[src/rtl/acorn_pkg.sv]
// Shared constants, FSM encoding and boolean helpers for the ACORN-128 message engine.
package acorn_pkg;

  localparam int STATE_W    = 293;
  localparam int PAD1_STEPS = 128;
  localparam int PAD0_STEPS = 128;

  typedef enum logic [2:0] {
    ST_IDLE = 3'd0,
    ST_MSG  = 3'd1,
    ST_PAD1 = 3'd2,
    ST_PAD0 = 3'd3,
    ST_DONE = 3'd4
  } fsm_e;

  // Six LFSR segments, updated in this order: dst ^= a ^ b
  localparam int LFSR_DST [0:5] = '{289, 230, 193, 154, 107, 61};
  localparam int LFSR_A   [0:5] = '{235, 196, 160, 111, 66, 23};
  localparam int LFSR_B   [0:5] = '{230, 193, 154, 107, 61, 0};

  function automatic logic maj(input logic x, input logic y, input logic z);
    return (x & y) ^ (x & z) ^ (y & z);
  endfunction

  function automatic logic ch(input logic x, input logic y, input logic z);
    return (x & y) ^ (~x & z);
  endfunction

endpackage

[src/rtl/acorn_crypt_engine_step.sv]
// One combinational ACORN-128 StateUpdate128: LFSR update, keystream bit, NFSR feedback and shift.
module acorn_step
  import acorn_pkg::*;
(
  input  logic [STATE_W-1:0] state_i,
  input  logic               m_i,
  input  logic               ca_i,
  input  logic               cb_i,
  output logic               ks_o,
  output logic [STATE_W-1:0] next_state_o
);

  logic [STATE_W-1:0] s;
  logic               f;

  // Keystream is taken after the LFSR update; split from the feedback so m may depend on ks
  always_comb begin
    s = state_i;
    for (int k = 0; k < 6; k++) begin
      s[LFSR_DST[k]] = s[LFSR_DST[k]] ^ s[LFSR_A[k]] ^ s[LFSR_B[k]];
    end
    ks_o = s[12] ^ s[154] ^ maj(s[235], s[61], s[193]) ^ ch(s[230], s[111], s[66]);
  end

  always_comb begin
    f = s[0] ^ ~s[107] ^ maj(s[244], s[23], s[160]) ^ (ca_i & s[196]) ^ (cb_i & ks_o);
    next_state_o = {f ^ m_i, s[STATE_W-1:1]};
  end

endmodule

[src/rtl/acorn_crypt_engine.sv]
// ACORN-128 message-phase engine: one bit per clock, encrypt/decrypt, 256-step padding tail.
module acorn_crypt_engine
  import acorn_pkg::*;
#(
  parameter int MSG_MAX_BITS = 128,
  parameter int LEN_W        = $clog2(MSG_MAX_BITS + 1)
) (
  input  logic                    clk,
  input  logic                    rst_n,
  input  logic                    start,
  input  logic                    mode_in,
  input  logic [LEN_W-1:0]        msg_len_in,
  input  logic [STATE_W-1:0]      state_in,
  input  logic [MSG_MAX_BITS-1:0] data_in,
  output logic                    busy,
  output logic                    done,
  output logic [MSG_MAX_BITS-1:0] data_out,
  output logic [STATE_W-1:0]      state_out
);

  localparam int CNT_W = $clog2(MSG_MAX_BITS + PAD1_STEPS + PAD0_STEPS + 1);
  localparam int IDX_W = (MSG_MAX_BITS > 1) ? $clog2(MSG_MAX_BITS) : 1;

  fsm_e                    fsm_q, fsm_d;
  logic [STATE_W-1:0]      state_q, state_d;
  logic [MSG_MAX_BITS-1:0] data_q, data_d;
  logic [MSG_MAX_BITS-1:0] data_out_q, data_out_d;
  logic                    mode_q, mode_d;
  logic [LEN_W-1:0]        len_q, len_d;
  logic [CNT_W-1:0]        cnt_q, cnt_d;

  logic [LEN_W-1:0]   len_sat;
  logic [IDX_W-1:0]   idx;
  logic               last_msg, last_pad1, last_pad0;
  logic               ks, m, ca, msg_bit;
  logic [STATE_W-1:0] step_state;

  assign len_sat   = (msg_len_in > LEN_W'(MSG_MAX_BITS)) ? LEN_W'(MSG_MAX_BITS) : msg_len_in;
  assign idx       = cnt_q[IDX_W-1:0];
  assign msg_bit   = data_q[idx];
  assign last_msg  = (cnt_q == CNT_W'(len_q) - CNT_W'(1));
  assign last_pad1 = (cnt_q == CNT_W'(PAD1_STEPS - 1));
  assign last_pad0 = (cnt_q == CNT_W'(PAD0_STEPS - 1));

  acorn_step u_step (
    .state_i      (state_q),
    .m_i          (m),
    .ca_i         (ca),
    .cb_i         (1'b0),
    .ks_o         (ks),
    .next_state_o (step_state)
  );

  always_ff @(posedge clk or negedge rst_n) begin
    if (!rst_n) begin
      fsm_q      <= ST_IDLE;
      state_q    <= '0;
      data_q     <= '0;
      data_out_q <= '0;
      mode_q     <= 1'b0;
      len_q      <= '0;
      cnt_q      <= '0;
    end else begin
      fsm_q      <= fsm_d;
      state_q    <= state_d;
      data_q     <= data_d;
      data_out_q <= data_out_d;
      mode_q     <= mode_d;
      len_q      <= len_d;
      cnt_q      <= cnt_d;
    end
  end

  always_comb begin
    fsm_d = fsm_q;
    unique case (fsm_q)
      ST_IDLE: if (start) fsm_d = (len_sat == '0) ? ST_PAD1 : ST_MSG;
      ST_MSG:  if (last_msg) fsm_d = ST_PAD1;
      ST_PAD1: if (last_pad1) fsm_d = ST_PAD0;
      ST_PAD0: if (last_pad0) fsm_d = ST_DONE;
      ST_DONE: fsm_d = ST_IDLE;
      default: fsm_d = ST_IDLE;
    endcase
  end

  // Decrypt feeds the recovered plaintext back into the state, same as encrypt
  always_comb begin
    m  = 1'b0;
    ca = 1'b0;
    unique case (fsm_q)
      ST_MSG: begin
        m  = mode_q ? (msg_bit ^ ks) : msg_bit;
        ca = 1'b1;
      end
      ST_PAD1: begin
        m  = (cnt_q == '0);
        ca = 1'b1;
      end
      default: ;
    endcase
  end

  always_comb begin
    state_d    = state_q;
    data_d     = data_q;
    data_out_d = data_out_q;
    mode_d     = mode_q;
    len_d      = len_q;
    cnt_d      = cnt_q;
    unique case (fsm_q)
      ST_IDLE: if (start) begin
        state_d    = state_in;
        data_d     = data_in;
        mode_d     = mode_in;
        len_d      = len_sat;
        data_out_d = '0;
        cnt_d      = '0;
      end
      ST_MSG: begin
        state_d         = step_state;
        data_out_d[idx] = msg_bit ^ ks;
        cnt_d           = last_msg ? '0 : cnt_q + CNT_W'(1);
      end
      ST_PAD1: begin
        state_d = step_state;
        cnt_d   = last_pad1 ? '0 : cnt_q + CNT_W'(1);
      end
      ST_PAD0: begin
        state_d = step_state;
        cnt_d   = last_pad0 ? '0 : cnt_q + CNT_W'(1);
      end
      default: cnt_d = '0;
    endcase
  end

  always_comb begin
    busy      = (fsm_q == ST_MSG) || (fsm_q == ST_PAD1) || (fsm_q == ST_PAD0);
    done      = (fsm_q == ST_DONE);
    data_out  = data_out_q;
    state_out = state_q;
  end

endmodule
[config.mk]
export PLATFORM = ihp-sg13g2
export DESIGN_NAME = acorn_crypt_engine
export DESIGN_NICKNAME = d
export VERILOG_FILES = /design/src/rtl/acorn_pkg.sv /design/src/rtl/acorn_crypt_engine_step.sv /design/src/rtl/acorn_crypt_engine.sv
export SDC_FILE = /design/constraint.sdc
export NUM_CORES = 1
export LEC_CHECK = 0
export ABC_AREA = 1
export BUFFER_PORTS_ARGS = -buffer_cell sg13g2_buf_2
export CAP_MARGIN = 20
export CORE_MARGIN = 22
export CORE_UTILIZATION = 35
export CTS_CLUSTER_DIAMETER = 60
export DETAILED_ROUTE_END_ITERATION = 12
export GPL_ROUTABILITY_DRIVEN = 0
export SYNTH_ARGS = -nofsm -noshare
export SYNTH_HDL_FRONTEND = slang
export SYNTH_SLANG_ARGS = --single-unit
export TNS_END_PERCENT = 50
[constraint.sdc]
create_clock -name clk -period 2.1 [get_ports clk]
set_input_delay 0.315 -clock clk [delete_from_list [all_inputs] [get_ports clk]]
set_output_delay 0.315 -clock clk [all_outputs]
set_load 0.01 [all_outputs]
# Yosys cells after proc, flatten, opt, wreduce, memory -nomap -nowiden
# Index checks and enable logic that the tools add are counted.
word_totals:
  reg_bits: 570
  in_bits: 433
  output_inout_bits: 423
  wordCells: 96
op_classes:
  addsub: 2
  n_lt_le_gt_ge: 3
  n_eq_ne: 10
  n_mux: 23
  bitwise: 36
  n_reduce_logical: 15
op_table:
  columns: ["cell", "n"]
  rows:
  - ["$pmux W293 S2", 1]
  - ["$mux W293", 1]
  - ["$pmux W128 S2", 1]
  - ["$bwmux W128", 1]
  - ["$mux W128", 1]
  - ["$mux W9", 3]
  - ["$pmux W9 S3", 1]
  - ["$xor A1 B1 Y1", 25]
  - ["$mux W3", 4]
  - ["$pmux W3 S4", 1]
  - ["$add A9 B1 Y9 const B", 1]
  - ["$and A1 B1 Y1", 9]
  - ["$eq A9 B7 Y1 const B", 1]
  - ["$eq A9 B9 Y1", 1]
  - ["$logic_not A9 Y1", 1]
  - ["$sub A8 B1 Y9 const B", 1]
  - ["$gt A8 B8 Y1 const B", 1]
  - ["$logic_not A8 Y1", 1]
  - ["$lt A7 B8 Y1 const B", 1]
  - ["$mux W8", 1]
  - ["$ne A2 B2 Y1 const B", 4]
  - ["$bmux W1 S7", 1]
  - ["$demux W1 S7", 1]
  - ["$ge A7 B1 Y1 const B", 1]
  - ["other kinds (15)", 25]

# Depth between registers and ports, before layout
# Gate-level depths: netlist of the first run.
logic_depth:
  depth_word: 12
  mapped_depth: 23
  mapped_depth_nobuf: 20

# Hierarchy
# From an unflattened synthesis of the first run, not the netlist that was laid out.
hier_totals:
  hier_cells: 3599
  area_unflattened_um2: 55090.6
by_module_without_submodules:
  columns: ["mod", "instances", "cells_each", "area_each_um2", "seq_area_each_um2"]
  rows:
  - ["acorn_crypt_engine", 1, 3244, 52334.5, 27923.6]
  - ["acorn_step", 1, 355, 2756.1, 0.0]

# Worst setup path before layout of the first run
# OpenSTA, ideal clock, no wires.
synth_timing:
  path_kind: "register -> register"
  start: "reg cnt_q[2]"
  end: "reg data_out_q[16], in the netlist data_out[16]"
  setup_ns: 0.127
  arrival_ns: 1.536
  required_ns: 1.973
  slack_ns: 0.437
  stages_incl_launch_ff: 21
  n_path_buf: 6
  synth_period_minus_slack_ns: 1.663
  cell_sequence: "dfrbpq_1 > buf_16 > inv_8 > nor2b_2 > buf_8 > buf_16 > nand2_2 > nand2_2 > nor2_2 > nand2_2 > nand2_2 > nand2_2 > nor2_2 > nor2b_2 > nor2_2 > nand3_1 > a21o_1 > buf_8 > buf_16 > buf_16 > o21ai_1"
synth_between:
  elab_chain_len: 6
  elab_cells_between_ends: 10
  classes_between: "order compare (2); mux (6); bitwise (1); reduce/logical (1)"
synth_rtl:
  columns: ["item", "line_no", "source"]
  rows:
  - ["from (decl)", "acorn_crypt_engine.sv:30", "logic [CNT_W-1:0] cnt_q, cnt_d;"]
  - ["from (signal assigned)", "acorn_crypt_engine.sv:70", "cnt_q <= cnt_d;"]
  - ["$lt A7 B8 Y1 (not written as such) / $ge A7 B1 Y1 (equally long branches)", "acorn_crypt_engine.sv:121", "data_out_d[idx] = msg_bit ^ ks;"]
  - ["$logic_and A1 B1 Y1 (not written as such)", "acorn_crypt_engine.sv:121", null]
  - ["$mux W1 (not written as such)", "acorn_crypt_engine.sv:121", null]
  - ["$demux W1 S7", "acorn_crypt_engine.sv:121", null]
  - ["$bwmux W128 (*)", "acorn_crypt_engine.sv:121", null]
  - ["$pmux W128 S2 (*)", "acorn_crypt_engine.sv:110", "unique case (fsm_q)"]
  - ["to (signal assigned)", "acorn_crypt_engine.sv:67", "data_out_q <= data_out_d;"]
  - ["to (decl)", "acorn_crypt_engine.sv:27", "logic [MSG_MAX_BITS-1:0] data_out_q, data_out_d;"]
# Mark *: on every way between the ends. The rest lies on a longest branch, timed or not. The select of a mux whose other input is x is not followed.
# A chain may end at the register's enable or synchronous reset.

# Final worst setup path of the first run
layout_timing:
  start: "reg cnt_q[1]"
  end: "reg data_out_q[102], in the netlist data_out[102]"
# Same word-level chain as after synthesis.

==> results of run 1 <==
[layer usage]
layer,wire length [um],global-route usage [%],vias to the layer above
Metal1,-,-,13196
Metal2,77400,24.3,12459
Metal3,72200,18.0,605
Metal4,5270,0.322,7
Metal5,57,0,-
[worst max-delay path: stages (launching register included)]
cell and delay (ps):
dfrbpq_2 250, nand2_2 90, nor2b_2 170, buf_2 220, nand2_2 60, o21ai_1 60
nor2_2 50, nand2_2 30, nand2_1 50, nand2_2 50, nor2_2 40, nor2_2 50
nor2_2 50, nand2_2 40, nand2_2 50, a21o_1 130, buf_8 90, buf_8 90
buf_1 120, o21ai_1 110
[stage by stage]
stage	setup TNS [ps]	cell area, um^2	utilization [%]
floorplan	0	50800	-
global placement	-112	59600	41.4
detailed placement	-334	59600	41.4
CTS	0	65500	45.5
global route	0	67600	47.0
finish	0	67600	47.0
[power breakdown]
group	internal, mW	switching (mW)
sequential	20.4	2.39
combinational	6.48	9.11
clock	8.81	3.87
[placed cells by master, fill, tap and decap left out, types with 2 or more instances in the layout]
cell type        n
nor3_1          19
nor3_2           8
dfrbpq_2         3
buf_1          411
a21o_1           4
nand3_1        157
inv_1           61
buf_16         123
inv_4            5
inv_8            4
nor2b_2          2
nand4_1          2
o21ai_1        437
nor2_2          37
nand2_1        268
buf_8           19
dfrbpq_1       567
buf_4           15
xor2_1           3
a21oi_1        326
nand2_2         70
mux2_1         121
dlygate4sd3_1  119
buf_2          893
xnor2_1         29
and2_1           9
nor2_1         355
nand2b_1       283
inv_2            8
nor2b_1          2
a22oi_1          3
[logic make-up (layout without fill, tap and decap cells)]
logic type | Yosys count | in the layout
and+or+nand+nor | 1215 | 1215
xor gates and xnor gates | 32 | 32
AOI/OAI and AO/OA | 771 | 771
buffers and inverters | 297 | 1658
muxes | 121 | 121
DFF | 570 | 570
[flip-flops by register name (all words and copies together), names as in the netlist]
name	flops
state_out	293
data_out	128
data_q	128
cnt_q	9
len_q	8
fsm_q	3
mode_q	1
[synth_stat cells]
master | instances | area, um^2
a22oi_1 | 3 | 32.5
nand2_1 | 269 | 1950
buf_2 | 18 | 163
nor3_1 | 20 | 181
buf_4 | 15 | 218
nand2_2 | 69 | 751
xnor2_1 | 29 | 421
xor2_1 | 3 | 43.5
a221oi_1 | 1 | 14.5
inv_1 | 54 | 294
nand2b_2 | 1 | 14.5
nor2b_2 | 2 | 25.4
o21ai_1 | 437 | 3960
nor2b_1 | 2 | 18.1
nor3_2 | 7 | 114
nand3_1 | 157 | 1420
and2_1 | 9 | 81.6
buf_16 | 16 | 726
buf_1 | 175 | 1270
mux2_1 | 121 | 2200
nor2_1 | 355 | 2580
nand2b_1 | 283 | 2570
nor2_2 | 37 | 403
dfrbpq_1 | 570 | 27900
buf_8 | 14 | 330
inv_8 | 4 | 72.6
and3_1 | 1 | 12.7
a21oi_1 | 326 | 2960
a21o_1 | 4 | 50.8
nand4_1 | 2 | 21.8
nor4_1 | 1 | 10.9
inv_2 | 1 | 7.26
[path summary, 6_finish.rpt]
check / endpoint / slack [ps]
min reg2reg: data_out[105] / 290
max reg2reg: data_out[102] / 180
max: data_out[102] / 180
max in group asynchronous: state_out[217] / 1090
min: len_q[4] / 160
min in group asynchronous: state_out[130] / 390
[layout make-up]
| type | instances | area [um^2] | area share (%) |
|---|---|---|---|
| flip-flops and latches | 570 | 27900 | 41.3 |
| multi-input cells | 2139 | 19800 | 29.4 |
| clock buffers | 131 | 5770 | 8.54 |
| inverters | 59 | 374 | 0.553 |
| clock inverters | 19 | 143 | 0.212 |
| repair buffers | 1449 | 13500 | 20.0 |
[repair_timing]
item                                    4_1_cts  5_1_grt
pin swaps                                     0        5
gates resized for setup                       2       12
setup buffers                                 0        9
cloned                                        0        0
endpoints found under the setup margin        7      144
hold endpoints to repair                      0      119
hold buffers                                  0      119
==> results.sh, run 1 <==
export IMPL_timing_final_crit_period_ps=1920
export IMPL_vias=26267
export IMPL_startpoint="cnt_q[1]"
export IMPL_muxShareOfSynthArea_pct=4.32
export IMPL_io_pins=856
export IMPL_rsz0062_at_grt="true"
export IMPL_drc_errors=0
export IMPL_worstHoldStart="msg_len_in[4]"
export IMPL_clk_pin_slew_ps=20
export IMPL_taps=0
export IMPL_antenna_found_initial=2
export IMPL_reg2reg_depth=19
export IMPL_dp_worst_setup_slack_ps=-69.1
export IMPL_hpwl_mm=126
export IMPL_power_density_nw_per_um2=755
export IMPL_drtAntennaViolNets=0
export IMPL_hold_slack_ps=163
export IMPL_cts_max_level=4
export IMPL_synth_avg_cell_area_um2=16.9
export IMPL_grt_pass1_vias=26109
export IMPL_finalPower_mw=51.0
export IMPL_fp_dieW_um=425
export IMPL_ys_ff_latch=570
export IMPL_status="finished, violations left"
export IMPL_first_pass_iters=5
export IMPL_r2r_start="cnt_q[1]"
export IMPL_wl_mm=155
export IMPL_syn_cell_area_um2=50800
export IMPL_syn_inst=3006
export IMPL_vias_per_cell=6.01
export IMPL_overflow=0
export IMPL_ys_warn_count=1
export IMPL_post_drt_wl_per_cell_um=35.5
export IMPL_cellLeakagePower_nw=5300
export IMPL_cp_arrival_ps=2140
export IMPL_crit_type="reg -> reg"
export IMPL_crit_path_end_kind="flip-flop"
export IMPL_max_cap_viol_count=0
export IMPL_num_rows=100
export IMPL_drt_iter0_markers=1466
export IMPL_core_area_um2=144000
export IMPL_grt_max_degree=17
export IMPL_tightest_slew_ps=474
export IMPL_setup_slack_ps=176
export IMPL_syn_nets=3439
export IMPL_startpoint_type="flip-flop"
export IMPL_crit_fanout=8
export IMPL_dp_cells=4089
export IMPL_holdCritPathClass="in -> reg"
export IMPL_cts_buffer_depth=3
export IMPL_grt_use_total_pct=10.5
export IMPL_fill_cells=8271
export IMPL_synth_comb_area_leader="simple AND/OR/NAND/NOR gates"
export IMPL_clock_skew_final_ps=36.0
export IMPL_cts_inserted_buffers=103
export IMPL_timing_final_crit_share_pct=91.6
export IMPL_max_slew_margin_rel_pct=81.1
export IMPL_start_util_pct=35.3
export IMPL_yosys_area_share_simple_pct=20.0
export IMPL_vdd_ir_drop_max_uv=13400
export IMPL_slew_violations=0
export IMPL_antenna_cells=0
export IMPL_fin_nets=4755
export IMPL_critical_path_required_ps=2310
export IMPL_violations="max-fanout violations"
export IMPL_drive_gt1_share_pct=27.2
export IMPL_ys_types=32
export IMPL_cts_num_sinks=570
export IMPL_syn_to_final_growth_pct=32.9
export IMPL_fanout_violations=1
export IMPL_clk_insertion_delay_late_ps=370
export IMPL_fin_cells=4367
export IMPL_fmax_ghz=0.520
export IMPL_setup_violations=0
export IMPL_cts_root_buf="buf_16"
export IMPL_dieArea_um2=181000
export IMPL_portBuffers=855
export IMPL_fp_dieH_um=425
export IMPL_hold_depth=3
export IMPL_synth_seq_area_share_pct=54.9
export IMPL_hold_violations=0
export IMPL_cts_tree="built"
export IMPL_synth_xor_area_share_pct=0.914
export IMPL_grt_pass1_wl_mm=214
export IMPL_synth_compound_area_share_pct=13.8
(Power assumes the default switching activity.)
==> run 2, diff against run 1 <==
--- a/config.mk
+++ b/config.mk
@@ -10,7 +10,6 @@
 export CAP_MARGIN = 20
 export CORE_MARGIN = 22
 export CORE_UTILIZATION = 35
-export CTS_CLUSTER_DIAMETER = 60
 export DETAILED_ROUTE_END_ITERATION = 12
 export GPL_ROUTABILITY_DRIVEN = 0
 export SYNTH_ARGS = -nofsm -noshare
==> constraint.sdc (replaced) <==
create_clock -name clk -period 1.6 [get_ports clk]
set_input_delay 0.24 -clock clk [delete_from_list [all_inputs] [get_ports clk]]
set_output_delay 0.24 -clock clk [all_outputs]
set_load 0.05 [all_outputs]
==> run 2 against run 1 <==
  * The run ends with max-fanout violations, negative setup slack unresolved
  * Sequential share of layout area grew 0.17 points
  * Worst hold slack got worse by 66 ps
  * Final area is 0.39% lower
  * Critical path depth rose by 1
  * Sequential power up 31%
  * Via count decreased by 1.1%
  * Combinational power increased by 82%
  * Final cell count fell by 0.39%
  * Non-clock buffer count increased by 35
  * Fmax grew 4.5%
==> results.sh, run 2 (synthesis results as in run 1) <==
export IMPL_drt_iter0_markers=1302
export IMPL_crit_fanout=8
export IMPL_syn_to_final_growth_pct=32.4
export IMPL_drtAntennaViolNets=0
export IMPL_fill_cells=8413
export IMPL_largest_reg_flops=293
export IMPL_fp_dieH_um=425
export IMPL_wl_mm=155
export IMPL_grt_pass1_wl_mm=215
export IMPL_final_common_cell="buf_2"
export IMPL_cellLeakagePower_nw=5280
export IMPL_fanout_violations=1
export IMPL_grt_max_degree=17
export IMPL_final_cell_mix="946 x buf_2, 563 x dfrbpq_1, 437 x o21ai_1, 382 x buf_1, 350 x nor2_1"
export IMPL_vias_per_cell=5.97
export IMPL_antenna_found_initial=1
export IMPL_status="finished, violations left"
export IMPL_hpwl_mm=127
export IMPL_vias=25978
export IMPL_tightest_slew_ps=593
export IMPL_max_slew_margin_rel_pct=76.4
export IMPL_cts_buffer_depth=3
export IMPL_max_cap_viol_count=0
export IMPL_crit_path_end_kind="flip-flop"
export IMPL_fp_dieW_um=425
export IMPL_post_drt_wl_per_cell_um=35.6
export IMPL_antenna_cells=0
export IMPL_clk_pin_slew_ps=30
export IMPL_cts_root_buf="buf_16"
export IMPL_clock_skew_final_ps=13.6
export IMPL_power_density_nw_per_um2=1060
export IMPL_wl_metal2_mm=77.1
export IMPL_taps=0
export IMPL_first_pass_iters=5
export IMPL_timing_final_crit_share_pct=115
export IMPL_core_area_um2=144000
export IMPL_wl_metal3_mm=72.8
export IMPL_crit_type="reg -> reg"
export IMPL_cts_max_level=4
export IMPL_cts_tree="built"
export IMPL_critical_path_required_ps=1800
export IMPL_finalSetupTns_ps=-26690
export IMPL_cp_arrival_ps=2040
export IMPL_num_rows=100
export IMPL_grt_pass1_vias=26146
export IMPL_io_pins=856
export IMPL_timing_final_crit_period_ps=1840
export IMPL_cts_num_sinks=570
export IMPL_setup_slack_ps=-242
export IMPL_rsz0062_at_grt="true"
export IMPL_vdd_ir_drop_max_uv=41600
export IMPL_grt_use_total_pct=10.6
export IMPL_holdCritPathClass="in -> reg"
export IMPL_fmax_ghz=0.543
export IMPL_finalPower_mw=71.4
export IMPL_clk_insertion_delay_late_ps=340
export IMPL_cts_inserted_buffers=89
export IMPL_hold_violations=0
export IMPL_slew_violations=0
export IMPL_start_util_pct=35.3
export IMPL_drive_gt1_share_pct=29.7
export IMPL_hold_depth=2
export IMPL_metal4_length_mm=4.87
export IMPL_fin_nets=4776
export IMPL_startpoint_type="flip-flop"
export IMPL_drc_errors=0
export IMPL_violations="max-fanout violations, negative setup slack"
export IMPL_overflow=0
export IMPL_portBuffers=855
export IMPL_setup_violations=131
export IMPL_dieArea_um2=181000
export IMPL_reg2reg_depth=20
-- run 2: cell type report --
| class | instances | area (um^2) | share of cell area [%] |
|---|---|---|---|
| Multi-Input combinational cell | 2139 | 20000 | 29.7 |
| Clock buffer | 98 | 4450 | 6.61 |
| Sequential cell | 570 | 27900 | 41.5 |
| Inverter | 59 | 374 | 0.555 |
| Timing Repair Buffer | 1484 | 14600 | 21.7 |
-- run 2: power breakdown --
| group | switching (mW) | internal (mW) | total, mW |
|---|---|---|---|
| Sequential | 2.94 | 26.7 | 29.7 |
| Combinational | 17.4 | 11.0 | 28.4 |
| Clock | 4.46 | 8.89 | 13.4 |
-- run 2: repair_timing --
action / in CTS / in global routing
hold endpoints to repair: 19 / 50
cloned: 0 / 0
resized for setup: 46 / 47
setup endpoints to repair: 191 / 224
hold buffers: 19 / 50
pin swaps: 33 / 29
setup buffers: 11 / 1
-- run 2: worst paths after layout --
path / endpoint / from / slack, ps
min in group asynchronous: state_out[245] / rst_n / 350
min: mode_q / mode_in / 100
max in group asynchronous: state_out[177] / rst_n / 700
max reg2reg: data_out[47] / cnt_q[0] / -240
min reg2reg: data_out[83] / data_out[83] / 290
max: data_out[47] / cnt_q[0] / -240
-- run 2: routing by layer --
metal / up-vias / global-route usage, % / share of wire, %
Metal1: 13200 / - / -
Metal2: 12188 / 24.4 / 50
Metal3: 584 / 18.3 / 47
Metal4: 6 / 0.179 / 3.1
Metal5: - / 0 / 0.024
-- run 2: through the flow --
step | hold WS, ps | util [%] | area, um^2 | setup slack, ps | instances
global placement | 281 | 42.3 | 60900 | -296 | 4171
finish | 96.9 | 46.8 | 67300 | -242 | 4350
detailed placement | 286 | 42.4 | 60900 | -361 | 4172
floorplan | 266 | - | 50900 | -25.3 | 3006
global route | -2.28 | 46.8 | 67300 | -372 | 4350
CTS | 0.157 | 46.0 | 66200 | -194 | 4300
-- run 2: worst max-delay path, stage by stage (launching register included) --
cell and delay, ps:
dfrbpq_2 180, buf_8 90, buf_8 80, nor2_2 70, buf_8 100, nand2_2 100, o21ai_1 150, nor2_2 50
nand2_1 50, nand2_2 50, nand2_2 40, nor2_2 40, nor2_2 50, nor2_2 50, nand2_2 40, nand2_2 50
a21o_1 140, buf_8 110, buf_8 90, buf_2 80, o21ai_1 90
==> run 3, diff against run 2 <==
--- a/config.mk
+++ b/config.mk
@@ -12,7 +12,9 @@
 export CORE_UTILIZATION = 35
 export DETAILED_ROUTE_END_ITERATION = 12
 export GPL_ROUTABILITY_DRIVEN = 0
+export SKIP_CTS_REPAIR_TIMING = 1
 export SYNTH_ARGS = -nofsm -noshare
 export SYNTH_HDL_FRONTEND = slang
+export SYNTH_HIERARCHICAL = 1
 export SYNTH_SLANG_ARGS = --single-unit
 export TNS_END_PERCENT = 50
==> run 3 against run 2 <==
  * The run still ends with max-fanout violations, negative setup slack unresolved
  * Sequential share of layout area fell by 2.2 points
  * Sequential power barely moved
  * Final area rose by 5.5%
  * Largest power group is now combinational cells
  * Non-clock buffer count rose by 184
  * Synthesized area rose by 8.4%
  * Via count rose by 10%
  * Setup slack got worse by 300 ps
==> results.sh, run 3 <==
export IMPL_synth_xor_area_share_pct=0.685
export IMPL_fmax_ghz=0.468
export IMPL_ys_types=33
export IMPL_use_metal3_pct=17.8
export IMPL_violations="max-fanout violations, negative setup slack"
export IMPL_setup_slack_ps=-537
export IMPL_synthTopCellsByCount="608 x nor2_1, 570 x dfrbpq_1, 443 x buf_1"
export IMPL_holdCritPathClass="in -> reg"
export IMPL_syn_to_final_growth_pct=28.9
export IMPL_clk_insertion_delay_late_ps=350
export IMPL_clock_skew_final_ps=16.9
export IMPL_rsz0062_at_grt="true"
export IMPL_critical_path_required_ps=1820
export IMPL_drive_gt1_share_pct=27.5
export IMPL_hold_slack_ps=96.4
export IMPL_portBuffers=855
export IMPL_cp_top_family="simple AND/OR/NAND/NOR gates"
export IMPL_syn_inst=3599
export IMPL_ys_flop_type="dfrbpq_1"
export IMPL_dieArea_um2=194000
export IMPL_tightest_slew_ps=281
export IMPL_crit_path_end_kind="flip-flop"
export IMPL_timing_final_crit_period_ps=2140
export IMPL_antenna_found_initial=0
export IMPL_metal2_usage_pct=25.6
export IMPL_grt_pass1_wl_mm=233
export IMPL_final_cell_mix="953 x buf_2, 597 x nor2_1, 583 x buf_1, 565 x dfrbpq_1, 440 x o21ai_1"
export IMPL_final_common_cell="buf_2"
export IMPL_fin_nets=5260
export IMPL_clk_pin_slew_ps=30
export IMPL_core_area_um2=156000
export IMPL_grt_pass1_vias=28455
export IMPL_vias=28577
export IMPL_path_buf_inv=4
export IMPL_first_pass_iters=5
export IMPL_cts_max_level=4
export IMPL_dp_worst_setup_slack_ps=-577
export IMPL_max_cap_viol_count=0
export IMPL_ys_warn_count=4
export IMPL_crit_fanout=6
export IMPL_cts_root_buf="buf_16"
export IMPL_cellLeakagePower_nw=5820
export IMPL_critPathMaxStageDelay_ps=230
export IMPL_slew_violations=0
export IMPL_wl_metal2_mm=85.9
export IMPL_fp_dieH_um=441
export IMPL_taps=0
export IMPL_muxShareOfSynthArea_pct=4.08
export IMPL_vias_per_cell=5.91
export IMPL_wl_mm=168
export IMPL_cts_buffer_depth=3
export IMPL_yosysTopAreaCellShare_pct=50.7
export IMPL_startpoint_type="flip-flop"
export IMPL_crit_type="reg -> reg"
export IMPL_wl_metal3_mm=76.1
export IMPL_crit_slowest_cell="dfrbpq_2"
export IMPL_fp_dieW_um=441
export IMPL_max_slew_margin_rel_pct=88.8
export IMPL_p_switching_mw=29.0
export IMPL_cts_inserted_buffers=89
export IMPL_synth_area_leaders="dfrbpq_1 51%, nor2_1 8.0%, o21ai_1 7.2%, buf_1 5.8%, a21oi_1 5.1%"
export IMPL_start_util_pct=35.3
export IMPL_io_pins=856
export IMPL_fanout_violations=1
export IMPL_swShare_pct=35.7
export IMPL_synth_comb_area_leader="simple AND/OR/NAND/NOR gates"
export IMPL_busiest_layer="Metal2"
export IMPL_metal4_length_mm=5.72
export IMPL_post_drt_wl_per_cell_um=34.7
export IMPL_setup_violations=139
export IMPL_num_rows=104
export IMPL_timing_final_crit_share_pct=134
export IMPL_grtUsagemetal4_pct=0.0858
export IMPL_yosys_area_share_simple_pct=22.5
export IMPL_comb_power_share_pct=46.8
export IMPL_crit_top_cell="nand2_2"
export IMPL_hpwl_mm=139
export IMPL_worstPathCellList="buf_2 -> nor2b_2 -> buf_8 -> nand2_1 -> nand2_1 -> nor2_2 -> nand2_2 -> nand2_2 -> nand2_2 -> nor2_2 -> nor2_2 -> nor2_2 -> nand3_1 -> nand3_1 -> nand2_1 -> nand2_2 -> xnor2_1 -> buf_2 -> xnor2_1 -> inv_1 -> nand2_2 -> nand2_2 -> o21ai_1 -> a21oi_1"
export IMPL_hold_violations=0
export IMPL_fill_cells=9284
export IMPL_status="finished, violations left"
export IMPL_overflow=0
export IMPL_antenna_cells=0
export IMPL_grt_use_total_pct=10.7
export IMPL_cts_num_sinks=570
export IMPL_syn_cell_area_um2=55100
export IMPL_grt_max_degree=17
export IMPL_cp_arrival_ps=2350
export IMPL_p_clk_share_pct=16.5
export IMPL_power_density_nw_per_um2=1150
export IMPL_cts_tree="built"
export IMPL_drtAntennaViolNets=0
export IMPL_yosysTopAreaCell="dfrbpq_1"
export IMPL_synth_compound_area_share_pct=12.4
export IMPL_ys_ff_latch=570
export IMPL_pwr_share_seq_pct=36.8
export IMPL_p_int_mw=52.3
export IMPL_synth_avg_cell_area_um2=15.3
export IMPL_drc_errors=0
export IMPL_largest_reg_flops=293
export IMPL_vdd_ir_drop_max_uv=84600
export IMPL_synth_most_common_cell="nor2_1"
export IMPL_drt_iter0_markers=1569
export IMPL_synth_seq_area_share_pct=50.7
-- run 3: changes by cell type in the layout (fill, tap and decap cells not counted), sizes merged, moves of 15 or more --
cell and change:
a21oi -17, buf +224, dlygate4sd3 -40, inv +15, nand2 +45, nand2b +17
nor2 +245
-- run 3: logic make-up after synthesis --
family	Yosys count
DFF	570
AOI/OAI and AO/OA	751
muxes	124
buffers and inverters	606
other	1
and+or+nand+nor	1521
xor gates and xnor gates	26
-- run 3: layout make-up --
class | count | area [um^2] | share of cell area, %
sequential | 570 | 27900 | 39.3
multi-input combinational | 2422 | 22000 | 31.0
timing repair buffer | 1668 | 16100 | 22.7
clock buffer | 98 | 4450 | 6.26
inverter | 74 | 450 | 0.634
tie | 2 | 14.5 | 0.0204
-- run 3: per-stage QoR --
stage	cell area [um^2]	instances	utilization (%)	TNS [ps]	power (mW)
final	71000	4834	45.6	-31870	81.3
after floorplan	55100	3600	-	-199	52.2
after detailed placement	64800	4689	41.5	-36710	61.8
after CTS	69200	4787	44.4	-37440	75.4
after global placement	64700	4676	41.5	-28250	61.5
after global routing	71000	4834	45.6	-48810	85.0
-- run 3: routing by layer --
layer / vias up / part of all wire (%)
Metal5: - / 0.021
Metal4: 6 / 3.4
Metal2: 13391 / 51
Metal3: 767 / 45
Metal1: 14413 / -
-- run 3: final timing paths --
check	startpoint	to	slack, ps	depth (start not counted)
setup / recovery	cnt_q[2]	state_out[292]	-540	24
hold / removal	data_in[78]	data_q[78]	100	2
setup reg to reg	cnt_q[2]	state_out[292]	-540	24
hold reg to reg	data_out[97]	data_out[97]	290	2
max in group asynchronous	rst_n	state_out[97]	480	6
min in group asynchronous	rst_n	state_out[245]	290	1
-- run 3: power groups by stage --
stage | Clock (mW) | Sequential, mW | Combinational, mW
finish | 13.4 | 29.9 | 38.0
global route | 14.0 | 30.4 | 40.6
CTS | 13.5 | 29.9 | 32.0
detailed placement | 0 | 30.0 | 31.8
global placement | 0 | 30.0 | 31.5
floorplan | 0 | 34.0 | 18.2
